$ cat src/rtl/dm_arb_pkg.sv
// Shared types and default widths for the data-memory port arbiter.
package dm_arb_pkg;

    localparam int DMA_SIZE_DEF = 17;
    localparam int DMD_SIZE_DEF = 16;

    typedef enum logic {
        CORE_PRI  = 1'b0,
        DMA_FORCE = 1'b1
    } arb_state_t;

    typedef enum logic {
        ID_CORE = 1'b0,
        ID_DMA  = 1'b1
    } req_id_t;

    // Arbiter state register; kept as one struct so state and starvation count are visible together.
    typedef struct packed {
        arb_state_t state;
        logic [7:0] starve_cnt;
    } arb_dbg_t;

endpackage

$ cat src/rtl/dm_arb_sat_counter.sv
// Saturating up-counter with enable, used for the optional arbiter statistics.
module dm_arb_sat_counter #(
    parameter int W = 16
) (
    input  logic         clk,
    input  logic         rst_n,
    input  logic         en,
    output logic [W-1:0] cnt
);

    always_ff @(posedge clk or negedge rst_n) begin
        if (!rst_n) begin
            cnt <= '0;
        end else if (en && (cnt != '1)) begin
            cnt <= cnt + W'(1);
        end
    end

endmodule

$ cat src/rtl/dm_port_arbiter.sv
// Arbitrates the single DM port between the core (fixed priority) and a DMA engine with starvation relief.
// Statistics counters are built only when DM_PORT_ARB_STATS_EN is defined.
module dm_port_arbiter
    import dm_arb_pkg::*;
#(
    parameter int DMA_SIZE   = DMA_SIZE_DEF,
    parameter int DMD_SIZE   = DMD_SIZE_DEF,
    parameter int STARVE_MAX = 4,
    parameter int STAT_W     = 16
) (
    input  logic                clk,
    input  logic                rst_n,
    input  logic                core_req,
    input  logic                core_wrb,
    input  logic [DMA_SIZE-1:0] core_add,
    input  logic [DMD_SIZE-1:0] core_wdt,
    output logic                core_gnt,
    output logic                core_rvld,
    input  logic                dma_req,
    input  logic                dma_wrb,
    input  logic [DMA_SIZE-1:0] dma_add,
    input  logic [DMD_SIZE-1:0] dma_wdt,
    output logic                dma_gnt,
    output logic                dma_rvld,
    output logic [DMD_SIZE-1:0] rd_dt,
    output logic                ps_dm_cslt,
    output logic                ps_dm_wrb,
    output logic [DMA_SIZE-1:0] dg_dm_add,
    output logic [DMD_SIZE-1:0] bc_dt,
    input  logic [DMD_SIZE-1:0] dm_bc_dt,
    output logic [STAT_W-1:0]   core_grant_cnt,
    output logic [STAT_W-1:0]   dma_grant_cnt,
    output logic [STAT_W-1:0]   core_stall_cnt
);

    localparam logic [7:0] STARVE_LIM = 8'(STARVE_MAX);

    // Handshake: a requester holds req/wrb/add/wdt stable until its gnt is seen high in the
    // same cycle; req with gnt is the transfer. Dropping req before gnt cancels with no side effects.

    arb_dbg_t            arb_q;
    req_id_t             win_id;
    logic                force_dma;
    logic                starve_inc;
    logic [7:0]          cnt_next;
    logic [DMD_SIZE-1:0] wr_dt;

    always_comb begin
        force_dma  = (arb_q.state == DMA_FORCE) && dma_req;
        core_gnt   = core_req && !force_dma;
        dma_gnt    = dma_req && (!core_req || force_dma);
        win_id     = dma_gnt ? ID_DMA : ID_CORE;
        ps_dm_cslt = core_gnt || dma_gnt;
        ps_dm_wrb  = 1'b0;
        dg_dm_add  = '0;
        wr_dt      = core_wdt;
        if (ps_dm_cslt) begin
            if (win_id == ID_DMA) begin
                ps_dm_wrb = dma_wrb;
                dg_dm_add = dma_add;
                wr_dt     = dma_wdt;
            end else begin
                ps_dm_wrb = core_wrb;
                dg_dm_add = core_add;
            end
        end
        starve_inc = (arb_q.state == CORE_PRI) && core_req && dma_req;
        cnt_next   = arb_q.starve_cnt + 8'd1;
    end

    assign rd_dt = dm_bc_dt;

    // bc_dt trails the granted address by one cycle, matching the DM's execute+1 write.
    always_ff @(posedge clk or negedge rst_n) begin
        if (!rst_n) begin
            arb_q     <= '{state: CORE_PRI, starve_cnt: 8'd0};
            core_rvld <= 1'b0;
            dma_rvld  <= 1'b0;
            bc_dt     <= '0;
        end else begin
            core_rvld <= core_gnt && !core_wrb;
            dma_rvld  <= dma_gnt && !dma_wrb;
            if (ps_dm_cslt && ps_dm_wrb) begin
                bc_dt <= wr_dt;
            end
            if (starve_inc) begin
                arb_q.starve_cnt <= cnt_next;
                arb_q.state      <= (cnt_next == STARVE_LIM) ? DMA_FORCE : CORE_PRI;
            end else begin
                arb_q.starve_cnt <= 8'd0;
                arb_q.state      <= CORE_PRI;
            end
        end
    end

`ifdef DM_PORT_ARB_STATS_EN
    dm_arb_sat_counter #(.W(STAT_W)) u_core_grant_cnt (
        .clk   (clk),
        .rst_n (rst_n),
        .en    (core_gnt),
        .cnt   (core_grant_cnt)
    );

    dm_arb_sat_counter #(.W(STAT_W)) u_dma_grant_cnt (
        .clk   (clk),
        .rst_n (rst_n),
        .en    (dma_gnt),
        .cnt   (dma_grant_cnt)
    );

    dm_arb_sat_counter #(.W(STAT_W)) u_core_stall_cnt (
        .clk   (clk),
        .rst_n (rst_n),
        .en    (core_req && !core_gnt),
        .cnt   (core_stall_cnt)
    );
`else
    assign core_grant_cnt = '0;
    assign dma_grant_cnt  = '0;
    assign core_stall_cnt = '0;
`endif

endmodule

$ cat config.mk
export PLATFORM = asap7
export DESIGN_NAME = dm_port_arbiter
export DESIGN_NICKNAME = d
export VERILOG_FILES = /design/src/rtl/dm_arb_pkg.sv /design/src/rtl/dm_arb_sat_counter.sv /design/src/rtl/dm_port_arbiter.sv
export SDC_FILE = /design/constraint.sdc
export NUM_CORES = 1
export LEC_CHECK = 0
export BUFFER_PORTS_ARGS = -buffer_cell BUFx2_ASAP7_75t_R
export CORE_MARGIN = 1.2
export CORE_UTILIZATION = 45
export CORNER = BC
export DETAILED_ROUTE_END_ITERATION = 10
export HOLD_SLACK_MARGIN = 3.0
export PLACE_DENSITY_LB_ADDON = 0.05
export SYNTH_ARGS = -nofsm -noshare
export SYNTH_HDL_FRONTEND = slang
export SYNTH_SLANG_ARGS = --single-unit
$ cat constraint.sdc
# times in ps, capacitances in fF
create_clock -name clk -period 410 [get_ports clk]
set_input_delay 20.5 -clock clk [delete_from_list [all_inputs] [get_ports clk]]
set_output_delay 20.5 -clock clk [all_outputs]
set_load 1 [all_outputs]
* Word-level counts from Yosys, hierarchy flattened
Index checks and enable logic that the tools add are counted.
** Word-level totals
- Memory bits (read-only) :: 0
- RAM bits :: 0
- Memories :: 0
- Logic and storage cells :: 31
- Output and inout bits :: 103
- Register bits after elaboration :: 27
- Bits in latches :: 0
** Operators by class
- Shifts and indexed selects :: 0
- Multipliers :: 0
- Divide/modulo/power cells :: 0
- Reductions and logical operators :: 14
- Bitwise logic cells :: 1
- Equality and inequality tests :: 1
- $lt $le $gt $ge :: 0
- Add/subtract/negate cells :: 1
- Mux-type cells :: 9
** Operator list (number)
- 17-bit 2-to-1 mux :: 2
- 16-bit 2-to-1 mux :: 2
- 9-bit 2-to-1 mux :: 1
- 8-bit by 1-bit adder with 8-bit output, second input constant :: 1
- 8-bit by 3-bit == test with 1-bit output, second input constant :: 1
- 1-bit logical AND :: 8
- 1-bit logical NOT :: 4
- 1-bit 2-to-1 mux :: 4
- 1-bit logical OR :: 2
- 1-bit NOT :: 1

* Logic depth before layout (Yosys ltp)
Gate-level depths: netlist (run 1).
- Word-level depth :: 7
- Depth in mapped cells :: 6
- Gate-level depth less buffers :: 4

* Worst setup path after synthesis (run 1)
Ideal clock, no wire load.
- Kind :: register -> register
- Start point :: reg arb_q[0] (netlist name)
- End point :: reg arb_q[7] (netlist name)
- Arrival :: 168.5 ps
- Path slack :: 226.8 ps
- Library setup time :: 14.6 ps
- Period minus slack after synthesis :: 183.2 ps
- Cell stages (with the launch flop) :: 6
- Path buffers :: 1
- Cell sequence :: DFFASRHQNx1 > OR5x1 > BUFx3 > OR3x1 > XOR2x2 > AND2x2
** Between the ends
- Cells in the longest elaborated chain, start to end :: 2
** Ends and longest elaborated chain
- from (decl) :: RTL line dm_port_arbiter.sv:41 : arb_dbg_t arb_q;
- from (signal assigned) :: RTL line dm_port_arbiter.sv:76 : arb_q <= '{state: CORE_PRI, starve_cnt: 8'd0};
- 8-bit by 1-bit adder with 8-bit output :: RTL line dm_port_arbiter.sv:68 : cnt_next = arb_q.starve_cnt + 8'd1;
- 9-bit 2-to-1 mux :: RTL line dm_port_arbiter.sv:86 : if (starve_inc) begin
No other way between the ends.
A chain may end at the register's enable or synchronous reset.

* Worst setup path in the final report (run 1)
- Start point :: reg arb_q[8] (netlist name)
- End point :: out ps_dm_wrb
** Between the ends
- Cells in the longest elaborated chain, start to end :: 6
- Elaborated cells between the ends (all ways) :: 9
** Ends and longest elaborated chain
- 1-bit logical AND (*) :: RTL line dm_port_arbiter.sv:49 : force_dma = (arb_q.state == DMA_FORCE) && dma_req;
- 1-bit logical OR :: RTL line dm_port_arbiter.sv:51 : dma_gnt = dma_req && (!core_req || force_dma);
- 1-bit logical AND :: RTL line dm_port_arbiter.sv:51
- 1-bit 2-to-1 mux :: RTL line dm_port_arbiter.sv:52 : win_id = dma_gnt ? ID_DMA : ID_CORE;
- 1-bit 2-to-1 mux :: RTL line dm_port_arbiter.sv:58 : if (win_id == ID_DMA) begin
- 1-bit 2-to-1 mux (*) :: RTL line dm_port_arbiter.sv:57 : if (ps_dm_cslt) begin
- to (decl) :: RTL line dm_port_arbiter.sv:27 : output logic ps_dm_wrb,
Mark *: on every way between the ends. The rest lies on a longest branch, timed or not.

==> results of run 1 <==
## registers in the layout, indices dropped and copies added, names as in the netlist
name,flops
bc_dt,16
dma_rvld,1
arb_q,9
core_rvld,1
## power by group
| group | internal (mW) | switching [mW] |
|---|---|---|
| clock | 0.0131 | 0.0280 |
| sequential | 0.0828 | 0.00654 |
| combinational | 0.0494 | 0.0486 |
| total | 0.145 | 0.0832 |
## metal layers
| layer | vias to the layer above | wire length [µm] | part of all wire |
|---|---|---|---|
| M1 | 973 | - | - |
| M7 | - | 0 | 0 |
| M3 | 221 | 340 | 0.43 |
| M5 | 8 | 113 | 0.14 |
| M6 | 0 | 1 | 0.0013 |
| M2 | 1291 | 264 | 0.33 |
| M4 | 143 | 77 | 0.097 |
## cells in the mapped netlist, drive strengths merged
cell type  count  area, µm²
AND2           4      0.350
AND3          22       1.92
AND5           2      0.408
AO32          17       1.98
AOI21         17       1.98
BUF           80       6.21
DFFASRHQN     27       10.2
INV           22      0.962
NAND2          4      0.467
NOR2           3      0.321
OA21           1      0.102
OA211          1      0.117
OAI21         19       2.22
OR2            2      0.175
OR3           18       1.57
OR5            1      0.117
TIEHI          1     0.0437
TIELO          1     0.0437
XOR2           2      0.321
## timing repair
item / 4_1_cts / 5_1_grt
setup buffers: 0 / 0
hold buffers: 29 / 5
endpoints found under the hold margin: 45 / 5
## through the flow
stage               cells   util  area (µm²)
floorplan             317      -        32.7
global placement      405  0.575        36.2
detailed placement    405  0.575        36.2
CTS                   438  0.614        38.7
global route          443  0.619        39.0
finish                443  0.619        39.0
## cells by family after synthesis
family / after synthesis
simple gates: 56
buf+inv: 102
other cells: 2
xor+xnor: 2
compound gates: 55
flops: 27
## area by class of cell
class / instances / area, µm²
Clock buffer: 4 / 0.292
Inverter: 22 / 0.962
Fill cell: 407 / 24.0
Tie cell: 75 / 3.28
Sequential cell: 27 / 10.2
Multi-Input combinational cell: 113 / 12.1
Tap cell: 58 / 1.69
Timing Repair Buffer: 144 / 10.5
## worst max-delay path: stages, from the launching register on
cell and delay (ps):
DFFASRHQNx1 58, NAND2x2 45, AND3x1 61, NOR2x2 56, INVx1 16, BUFx2 16
## worst min path at each step
| stage | cells after the start | to | slack (ps) | from |
|---|---|---|---|---|
| 4_1_cts | 4 | bc_dt[10] | 3 | dma_wdt[10] |
| 6_report | 2 | bc_dt[5] | 4 | rst_n |
| 5_1_grt | 4 | bc_dt[0] | 3 | dma_wdt[0] |
| 3_5_place_dp | 2 | dma_rvld | 30 | dma_wrb |
| 3_3_place_gp | 2 | dma_rvld | 31 | dma_wrb |
| 2_1_floorplan | 0 | arb_q[0] | 4 | rst_n |
==> results by group, run 1 <==
Flow run
  – # Max-Cap Violations: 0

Logic synthesis
  – Compound-Gate Fraction of Synth Area: 0.217
  – Synth Cell Area: between 20 and 30 µm²
  – Xor and xnor area share after synthesis: 0.0109
  – Post-synth cell types: 25
  – Simple-Gate Fraction of Synth Area: 0.181
  – Yosys reg bits: 27
  – Synth warn: 1
  – Fraction of the mapped netlist area in adder cells: 0
  – Largest family of logic cells by synthesized area: buffers and inverters
  – Mapped Cells: around 240
  – Avg Inst Size Synth: about 0.12 µm²
  – Seq/Total Area, Yosys: 0.346

Global route
  – Gr busiest metal: M2
  – Total track usage: 0.0848
  – Largest net degree at the start of global routing: 39
  – Wire length of the first global-routing pass: 1230 µm
  – M3 usage: 0.154
  – Vias in the first global route: 2488
  – Grt M2 use: 0.178
  – Aggregate global routing overflow: 0
  – M4 usage: 0.0314

Floorplanning
  – I/O pin count: ~190
  – Height of the die: roughly 11 µm
  – Area of the core: ~63 µm²
  – Starting density of the core: 0.469
  – Die ar.: around 110 µm²
  – Die span in x: approximately 11 µm
  – FP Rows: 29

Drt
  – DRC Markers: 0
  – Routed len/inst: between 1.5 and 2 µm
  – First-iteration detailed-routing DRC count: between 70 and 80
  – Antenna viol nets, final: 0
  – Via count of the routed design: approximately 2.6k
  – Drt first pass iters: 4
  – Vias/cell: about 6.0
  – WL final: a little under 800 µm

STA
  – Worst-case hold slack: 3.91 ps
  – Post-route setup slack: around 80 ps
  – Actual slew at the worst max-slew pin: between 100 and 150 ps
  – Unrepaired setup endpoints after global routing: no
  – Count of final setup violators: 0
  – Crit path time final: between 300 and 400 ps
  – Slew HR: 0.662
  – Maximum clock rate: slightly above 3000 MHz
  – Total negative slack: 0 ps
  – Max-slew violations: 0
  – Final Skew: ~3.2 ps
  – Period utilization: 0.804
  – Count of final hold-check violations: 0

Worst setup path
  – Setup crit end kind: output pin
  – Worst setup path endpoint: ps_dm_wrb
  – R2R Path Start: arb_q[8]
  – Worst Reg-to-Reg Cells: 4
  – Worst setup startpoint: arb_q[8]
  – Max FO, Critical Path: 35
  – Flop-to-flop setup slack: approximately 140 ps
  – Critical path class: register to output pin
  – Critical Path RT: slightly below 400 ps
  – CP arrival: 309 ps
  – CP Launch Type: register
  – Critical R2R Capture: bc_dt[12]

Clocking
  – CTS sink cnt: 27
  – Clock slew at reported path FFs: ~31 ps
  – TritonCTS clock tree: done
  – Clock latency on the worst-skew pair: 36 ps
  – CTS buffer count: 3
  – CTS Buffer Depth: 2
  – H-tree levels: 1
  – Post-cts resize count: 0
  – Clock root buffer: BUFx2

Run status
  – Outcome: completed

Placed design
  – Dpl ws: ~130 ps
  – I/O Buffers: 110
  – Hpwl dp: 612 µm
  – RePlAce Congestion: about 0.55

Cells and area
  – N_diodes: 0
  – Commonest non-fill, non-tap cells in the layout: 148 x BUFx2, 48 x TIELOx1, 27 x DFFASRHQNx1, 27 x TIEHIx1
  – Commonest non-fill, non-tap cell in the layout: BUFx2
  – Share of layout cells above drive strength 1: 0.421
  – Final #Nets: 474
  – Area Overhead vs Synth: 32.0%

Power
  – Worst vdd ir: approximately 2.3 mV
  – Pwr Total: about 0.23 mW
  – Leakage: roughly 17 nW
  – Power Dens Cells: between 5000 and 6000 nW/µm²

Hold path
  – Worst Hold Class: primary input to async pin
Note: power is estimated with default switching activity, not from simulation.
==> run 2: changes to the inputs <==
--- a/config.mk
+++ b/config.mk
@@ -7,7 +7,7 @@
 export LEC_CHECK = 0
 export BUFFER_PORTS_ARGS = -buffer_cell BUFx2_ASAP7_75t_R
 export CORE_MARGIN = 1.2
-export CORE_UTILIZATION = 45
+export CORE_UTILIZATION = 41
 export CORNER = BC
 export DETAILED_ROUTE_END_ITERATION = 10
 export HOLD_SLACK_MARGIN = 3.0
==> constraint.sdc (replaced) <==
# times in ps, capacitances in fF
create_clock -name clk -period 340 [get_ports clk]
set_input_delay 17 -clock clk [delete_from_list [all_inputs] [get_ports clk]]
set_output_delay 17 -clock clk [all_outputs]
set_load 1 [all_outputs]
==> results by group, run 2 (synthesized netlist as in run 1, its figures left out) <==
Clocking
  – CTS sink cnt: 27
  – TritonCTS clock tree: done
  – CTS Buffer Depth: 2
  – Clock slew at reported path FFs: 33 ps
  – Clock root buffer: BUFx2
  – CTS buffer count: 3
  – Post-cts resize count: 0
  – H-tree levels: 1
  – Post-CTS Setup Bufs: 0
  – Clock latency on the worst-skew pair: 39 ps

Power
  – Switching share of power: 0.374
  – Net switching power: between 0.1 and 0.15 mW
  – Worst vdd ir: between 2 and 2.5 mV
  – Clock share of power: 0.185
  – Pint: 0.178 mW
  – Leakage: 17.9 nW
  – Seq pwr share: 0.380
  – Combinational Power Share: 0.434
  – Power Dens Cells: 7020 nW/µm²

Drt
  – Vias/cell: between 5 and 6
  – Routed len/inst: 1.74 µm
  – M4 Routed Length: ~75 µm
  – M2 WL: between 200 and 300 µm
  – DRC Markers: 0
  – WL final: 807 µm
  – Antenna viol nets, final: 0
  – WL M3: about 370 µm
  – Via count of the routed design: around 2.7k
  – Drt first pass iters: 3
  – First-iteration detailed-routing DRC count: around 50

Floorplanning
  – Starting density of the core: 0.433
  – I/O pin count: between 150 and 200
  – Height of the die: between 10 and 15 µm
  – Die span in x: 10.9 µm
  – FP Rows: 30
  – Die ar.: about 120 µm²
  – Area of the core: 68.2 µm²

Cells and area
  – Max reg flops: 16
  – Post-Layout Cell Count: 465
  – Post-layout util: 0.594
  – Largest register by flop count: bc_dt
  – Commonest non-fill, non-tap cell in the layout: BUFx2
  – Final #Nets: 494
  – Top Registers: bc_dt x16, arb_q x9
  – Commonest non-fill, non-tap cells in the layout: 166 x BUFx2, 48 x TIELOx1, 27 x DFFASRHQNx1, 27 x TIEHIx1
  – Share of layout cells above drive strength 1: 0.449
  – Area Overhead vs Synth: 37.2%
  – N_diodes: 0

Worst setup path
  – CP arrival: about 260 ps
  – CP Launch Type: register
  – Worst Reg-to-Reg Cells: 4
  – Critical path class: register to output pin
  – Max FO, Critical Path: 17
  – Setup crit end kind: output pin
  – Critical Path RT: roughly 320 ps

Run status
  – Outcome: completed

STA
  – Slew HR: 0.683
  – Count of final hold-check violations: 0
  – Unrepaired setup endpoints after global routing: no
  – Crit path time final: 273 ps
  – Total negative slack: 0 ps
  – Worst-case hold slack: roughly 4.2 ps
  – Period utilization: 0.802
  – Final Skew: between 4 and 5 ps
  – Max-slew violations: 0
  – Maximum clock rate: ~3700 MHz
  – Actual slew at the worst max-slew pin: approximately 100 ps
  – Count of final setup violators: 0

Global route
  – Vias in the first global route: 2599
  – Wire length of the first global-routing pass: ~1300 µm
  – Largest net degree at the start of global routing: 39
  – Total track usage: 0.0794
  – Aggregate global routing overflow: 0

Placed design
  – I/O Buffers: 110
  – Placed Cells: 408
  – Hpwl dp: between 600 and 700 µm
  – RePlAce Congestion: around 0.53

Hold path
  – WHS Path Cells: 4
  – Worst Hold Class: primary input to register

Flow run
  – # Max-Cap Violations: 0
-- run 2: cell count changes in the layout (fill, tap and decap cells not counted) --
| cell | change |
|---|---|
| BUFx2 | +18 |
| BUFx3 | +1 |
| INVx4 | +1 |
-- run 2: cell type report --
cell class                      count  area, µm²
Clock buffer                        3      0.219
Clock inverter                      1     0.0875
Fill cell                         411       27.7
Inverter                           22      0.962
Multi-Input combinational cell    113       12.1
Sequential cell                    27       10.2
Tap cell                           60       1.75
Tie cell                           75       3.28
Timing Repair Buffer              164       12.0
-- run 2: path summary, 6_finish.rpt --
path / startpoint / endpoint / slack [ps]
hold / removal: core_wrb / core_rvld / 4
setup reg to reg: arb_q[8] / bc_dt[4] / 121
max in group asynchronous: rst_n / core_rvld / 309
setup / recovery: arb_q[8] / ps_dm_wrb / 67
min in group asynchronous: rst_n / bc_dt[3] / 6
hold reg to reg: bc_dt[9] / bc_dt[9] / 47
-- run 2: metal layers --
metal / share of wire / track usage
M4: 0.093 / 0.0283
M3: 0.46 / 0.148
M2: 0.33 / 0.161
M6: 0.0012 / 0.00212
M7: 0 / 0
M5: 0.12 / 0.0509
-- run 2: stage by stage --
step	total power, mW	setup WS [ps]	area [µm²]
finish	0.285	67.3	40.6
global route	0.296	55.8	40.6
CTS	0.286	66.1	40.6
detailed placement	0.219	95.8	36.4
global placement	0.219	100	36.4
floorplan	0.192	157	32.7
-- run 2: power groups by stage --
stage          Clock, mW  Sequential (mW)  Combinational, mW
4_1_cts           0.0539            0.108              0.124
5_1_grt           0.0563            0.109              0.131
6_report          0.0528            0.108              0.124
2_1_floorplan          0            0.109             0.0824
3_3_place_gp           0            0.111              0.108
3_5_place_dp           0            0.111              0.108
-- run 2: timing repair --
item,CTS,global route
hold buffers,53,0
endpoints found under the hold margin,45,0
setup endpoints to repair,0,0
-- run 2: critical path, stage by stage (launching register included) --
cell and delay (ps):
DFFASRHQNx1 58, NAND2x2 13, AND3x1 54, NOR2x2 58, INVx1 15, BUFx2 16
==> run 3: changes to the inputs <==
--- a/config.mk
+++ b/config.mk
@@ -5,9 +5,10 @@
 export SDC_FILE = /design/constraint.sdc
 export NUM_CORES = 1
 export LEC_CHECK = 0
+export ABC_AREA = 1
 export BUFFER_PORTS_ARGS = -buffer_cell BUFx2_ASAP7_75t_R
 export CORE_MARGIN = 1.2
-export CORE_UTILIZATION = 41
+export CORE_UTILIZATION = 38
 export CORNER = BC
 export DETAILED_ROUTE_END_ITERATION = 10
 export HOLD_SLACK_MARGIN = 3.0
==> constraint.sdc (replaced) <==
# times in ps, capacitances in fF
create_clock -name clk -period 220 [get_ports clk]
set_input_delay 11 -clock clk [delete_from_list [all_inputs] [get_ports clk]]
set_output_delay 11 -clock clk [all_outputs]
set_load 1 [all_outputs]
==> results by group, run 3 <==
Drt
  – WL final: 813 µm
  – M2 WL: 293 µm
  – Routed len/inst: approximately 1.6 µm
  – WL M3: around 330 µm
  – Via count of the routed design: 2681
  – First-iteration detailed-routing DRC count: 9
  – Drt first pass iters: 4
  – Top Layer Used: M6
  – Vias/cell: around 5.4
  – M4 Routed Length: between 60 and 70 µm
  – Antenna viol nets, final: 0
  – DRC Markers: 0

Cells and area
  – Top Registers: bc_dt x16, arb_q x9
  – Max reg flops: 16
  – Largest register by flop count: bc_dt
  – Commonest non-fill, non-tap cells in the layout: 176 x BUFx2, 48 x TIELOx1, 27 x DFFASRHQNx1, 27 x TIEHIx1, 25 x INVx1
  – Final #Nets: ~520
  – Commonest non-fill, non-tap cell in the layout: BUFx2
  – Area Overhead vs Synth: 39.4%
  – Share of layout cells above drive strength 1: 0.477
  – N_diodes: 0

Worst setup path
  – Worst setup path endpoint: ps_dm_wrb
  – Critical R2R Capture: bc_dt[2]
  – Critical Path Max Stage Delay: between 50 and 60 ps
  – Max FO, Critical Path: 20
  – Critical Path RT: 209 ps
  – Crit-path leading delay family: flip-flops
  – Crit-path cells: OA21x2 -> NAND2x1 -> AND2x6 -> INVx1 -> BUFx2
  – CP max stage cell: DFFASRHQNx1
  – Worst setup startpoint: arb_q[8]
  – Worst Reg-to-Reg Cells: 6
  – WP buf/inv: 2
  – Setup crit end kind: output pin
  – CP arrival: around 200 ps
  – R2R Path Start: arb_q[8]
  – CP Launch Type: register
  – Stages on worst setup path: 5
  – Flop-to-flop setup slack: ~38 ps
  – Critical path class: register to output pin

STA
  – Total negative slack: 0 ps
  – Crit path time final: approximately 210 ps
  – Maximum clock rate: 4750 MHz
  – Slew HR: 0.705
  – Max-slew violations: 0
  – Count of final setup violators: 0
  – Count of final hold-check violations: 0
  – Final Skew: around 3.6 ps
  – Unrepaired setup endpoints after global routing: no
  – Period utilization: 0.956
  – Post-route setup slack: around 9.6 ps
  – Actual slew at the worst max-slew pin: approximately 94 ps

Logic synthesis
  – Share of async-settable or async-resettable flops after synthesis: 1.00
  – Synth warn: 1
  – Top-count cell post-synth: BUFx2
  – Yosys top cell area share: 0.324
  – Top FF cell, synth: DFFASRHQNx1
  – Post-synth cell types: 24
  – Synth cell count leaders: 71 x BUFx2, 27 x DFFASRHQNx1, 25 x INVx1
  – Avg Inst Size Synth: 0.125 µm²
  – Synth area leaders: DFFASRHQNx1 32%, BUFx2 16%, NAND3x1 9.1%
  – Biggest area consumer among synthesized cells: DFFASRHQNx1
  – Yosys reg bits: 27
  – Synth Cell Area: 31.6 µm²
  – Seq/Total Area, Yosys: 0.324
  – Mapped Cells: 253

Power
  – Power Dens Cells: between 10000 and 15000 nW/µm²
  – Combinational Power Share: 0.464
  – Leakage: between 15 and 20 nW
  – Switching share of power: 0.371
  – Worst vdd ir: 2.91 mV
  – Pint: ~0.28 mW
  – Net switching power: 0.166 mW
  – Clock share of power: 0.181
  – Seq pwr share: 0.355

Placed design
  – Dpl ws: approximately 43 ps
  – Hpwl dp: ~640 µm
  – RePlAce Congestion: between 0.5 and 0.6
  – I/O Buffers: 110

Clocking
  – TritonCTS clock tree: done
  – CTS sink cnt: 27
  – Clock latency on the worst-skew pair: about 38 ps
  – Clock root buffer: BUFx2
  – Clock slew at reported path FFs: around 34 ps
  – CTS buffer count: 3
  – CTS Buffer Depth: 2
  – H-tree levels: 1
  – Post-CTS Setup Bufs: 0

Floorplanning
  – FP Rows: 33
  – Height of the die: ~12 µm
  – I/O pin count: between 150 and 200
  – Area of the core: between 80 and 90 µm²
  – Starting density of the core: 0.391
  – Die span in x: around 12 µm
  – Die ar.: roughly 130 µm²

Hold path
  – Worst Hold Class: primary input to register

Global route
  – Wire length of the first global-routing pass: roughly 1200 µm
  – Vias in the first global route: ~2.6k
  – Aggregate global routing overflow: 0
  – Total track usage: 0.0703
  – Largest net degree at the start of global routing: 28

Flow run
  – # Max-Cap Violations: 0

Run status
  – Outcome: completed
## run 3: timing repair
action                     4_1_cts  5_1_grt
hold endpoints to repair        45        8
gates resized for setup          0        1
hold buffers                    54        8
setup endpoints to repair        0        1
## run 3: cell families after synthesis
group,Yosys count,synth area share
other cells,2,0.00276
xor+xnor,1,0.00507
flops,27,0.324
compound gates,55,0.209
simple gates,67,0.235
buf+inv,101,0.225
## run 3: per-stage QoR
stage	hold slack (ps)	power (mW)	cells	area, µm²	utilization
after floorplan	-5.90	0.301	326	34.8	-
after global placement	22.0	0.343	431	39.2	0.485
after detailed placement	22.0	0.343	431	39.2	0.485
after CTS	3.11	0.446	489	43.4	0.537
after global routing	3.03	0.466	498	44.1	0.545
final	4.39	0.447	498	44.1	0.545
## run 3: area by class of cell
cell class / instances / area [µm²]
sequential: 27 / 10.2
timing repair inverter: 1 / 0.0583
clock buffer: 4 / 0.292
multi-input combinational: 123 / 14.2
tap: 66 / 1.92
tie: 75 / 3.28
fill: 500 / 36.7
timing repair buffer: 176 / 12.9
inverter: 26 / 1.18
## run 3: how the worst min path moves through the flow
| stage | end | startpoint | cells past startpoint | slack (ps) |
|---|---|---|---|---|
| after global placement | rd_dt[10] | dm_bc_dt[10] | 0 | 22 |
| after CTS | dma_rvld | dma_wrb | 4 | 3 |
| after detailed placement | rd_dt[10] | dm_bc_dt[10] | 0 | 22 |
| after global routing | bc_dt[13] | core_wdt[13] | 5 | 3 |
| after floorplan | arb_q[0] | rst_n | 0 | -6 |
| final | bc_dt[13] | core_wdt[13] | 5 | 4 |
## run 3: tightest hold or removal path, cell delays in order
cell and delay (ps):
BUFx2 10, AND2x2 13, AOI21x1 5, BUFx2 13
OAI21x1 6
## run 3: power groups by stage
stage | registers, mW | clock network, mW | logic [mW]
after global routing | 0.160 | 0.0872 | 0.219
after global placement | 0.163 | 0 | 0.180
after floorplan | 0.163 | 0 | 0.138
final | 0.159 | 0.0809 | 0.207
after CTS | 0.159 | 0.0829 | 0.204
after detailed placement | 0.163 | 0 | 0.180
## run 3: layer usage
metal / vias to the layer above / track usage
M3: 212 / 0.127
M4: 132 / 0.0229
M6: 0 / 0.00235
M1: 1035 / -
M2: 1292 / 0.140
M7: - / 0
M5: 10 / 0.0577
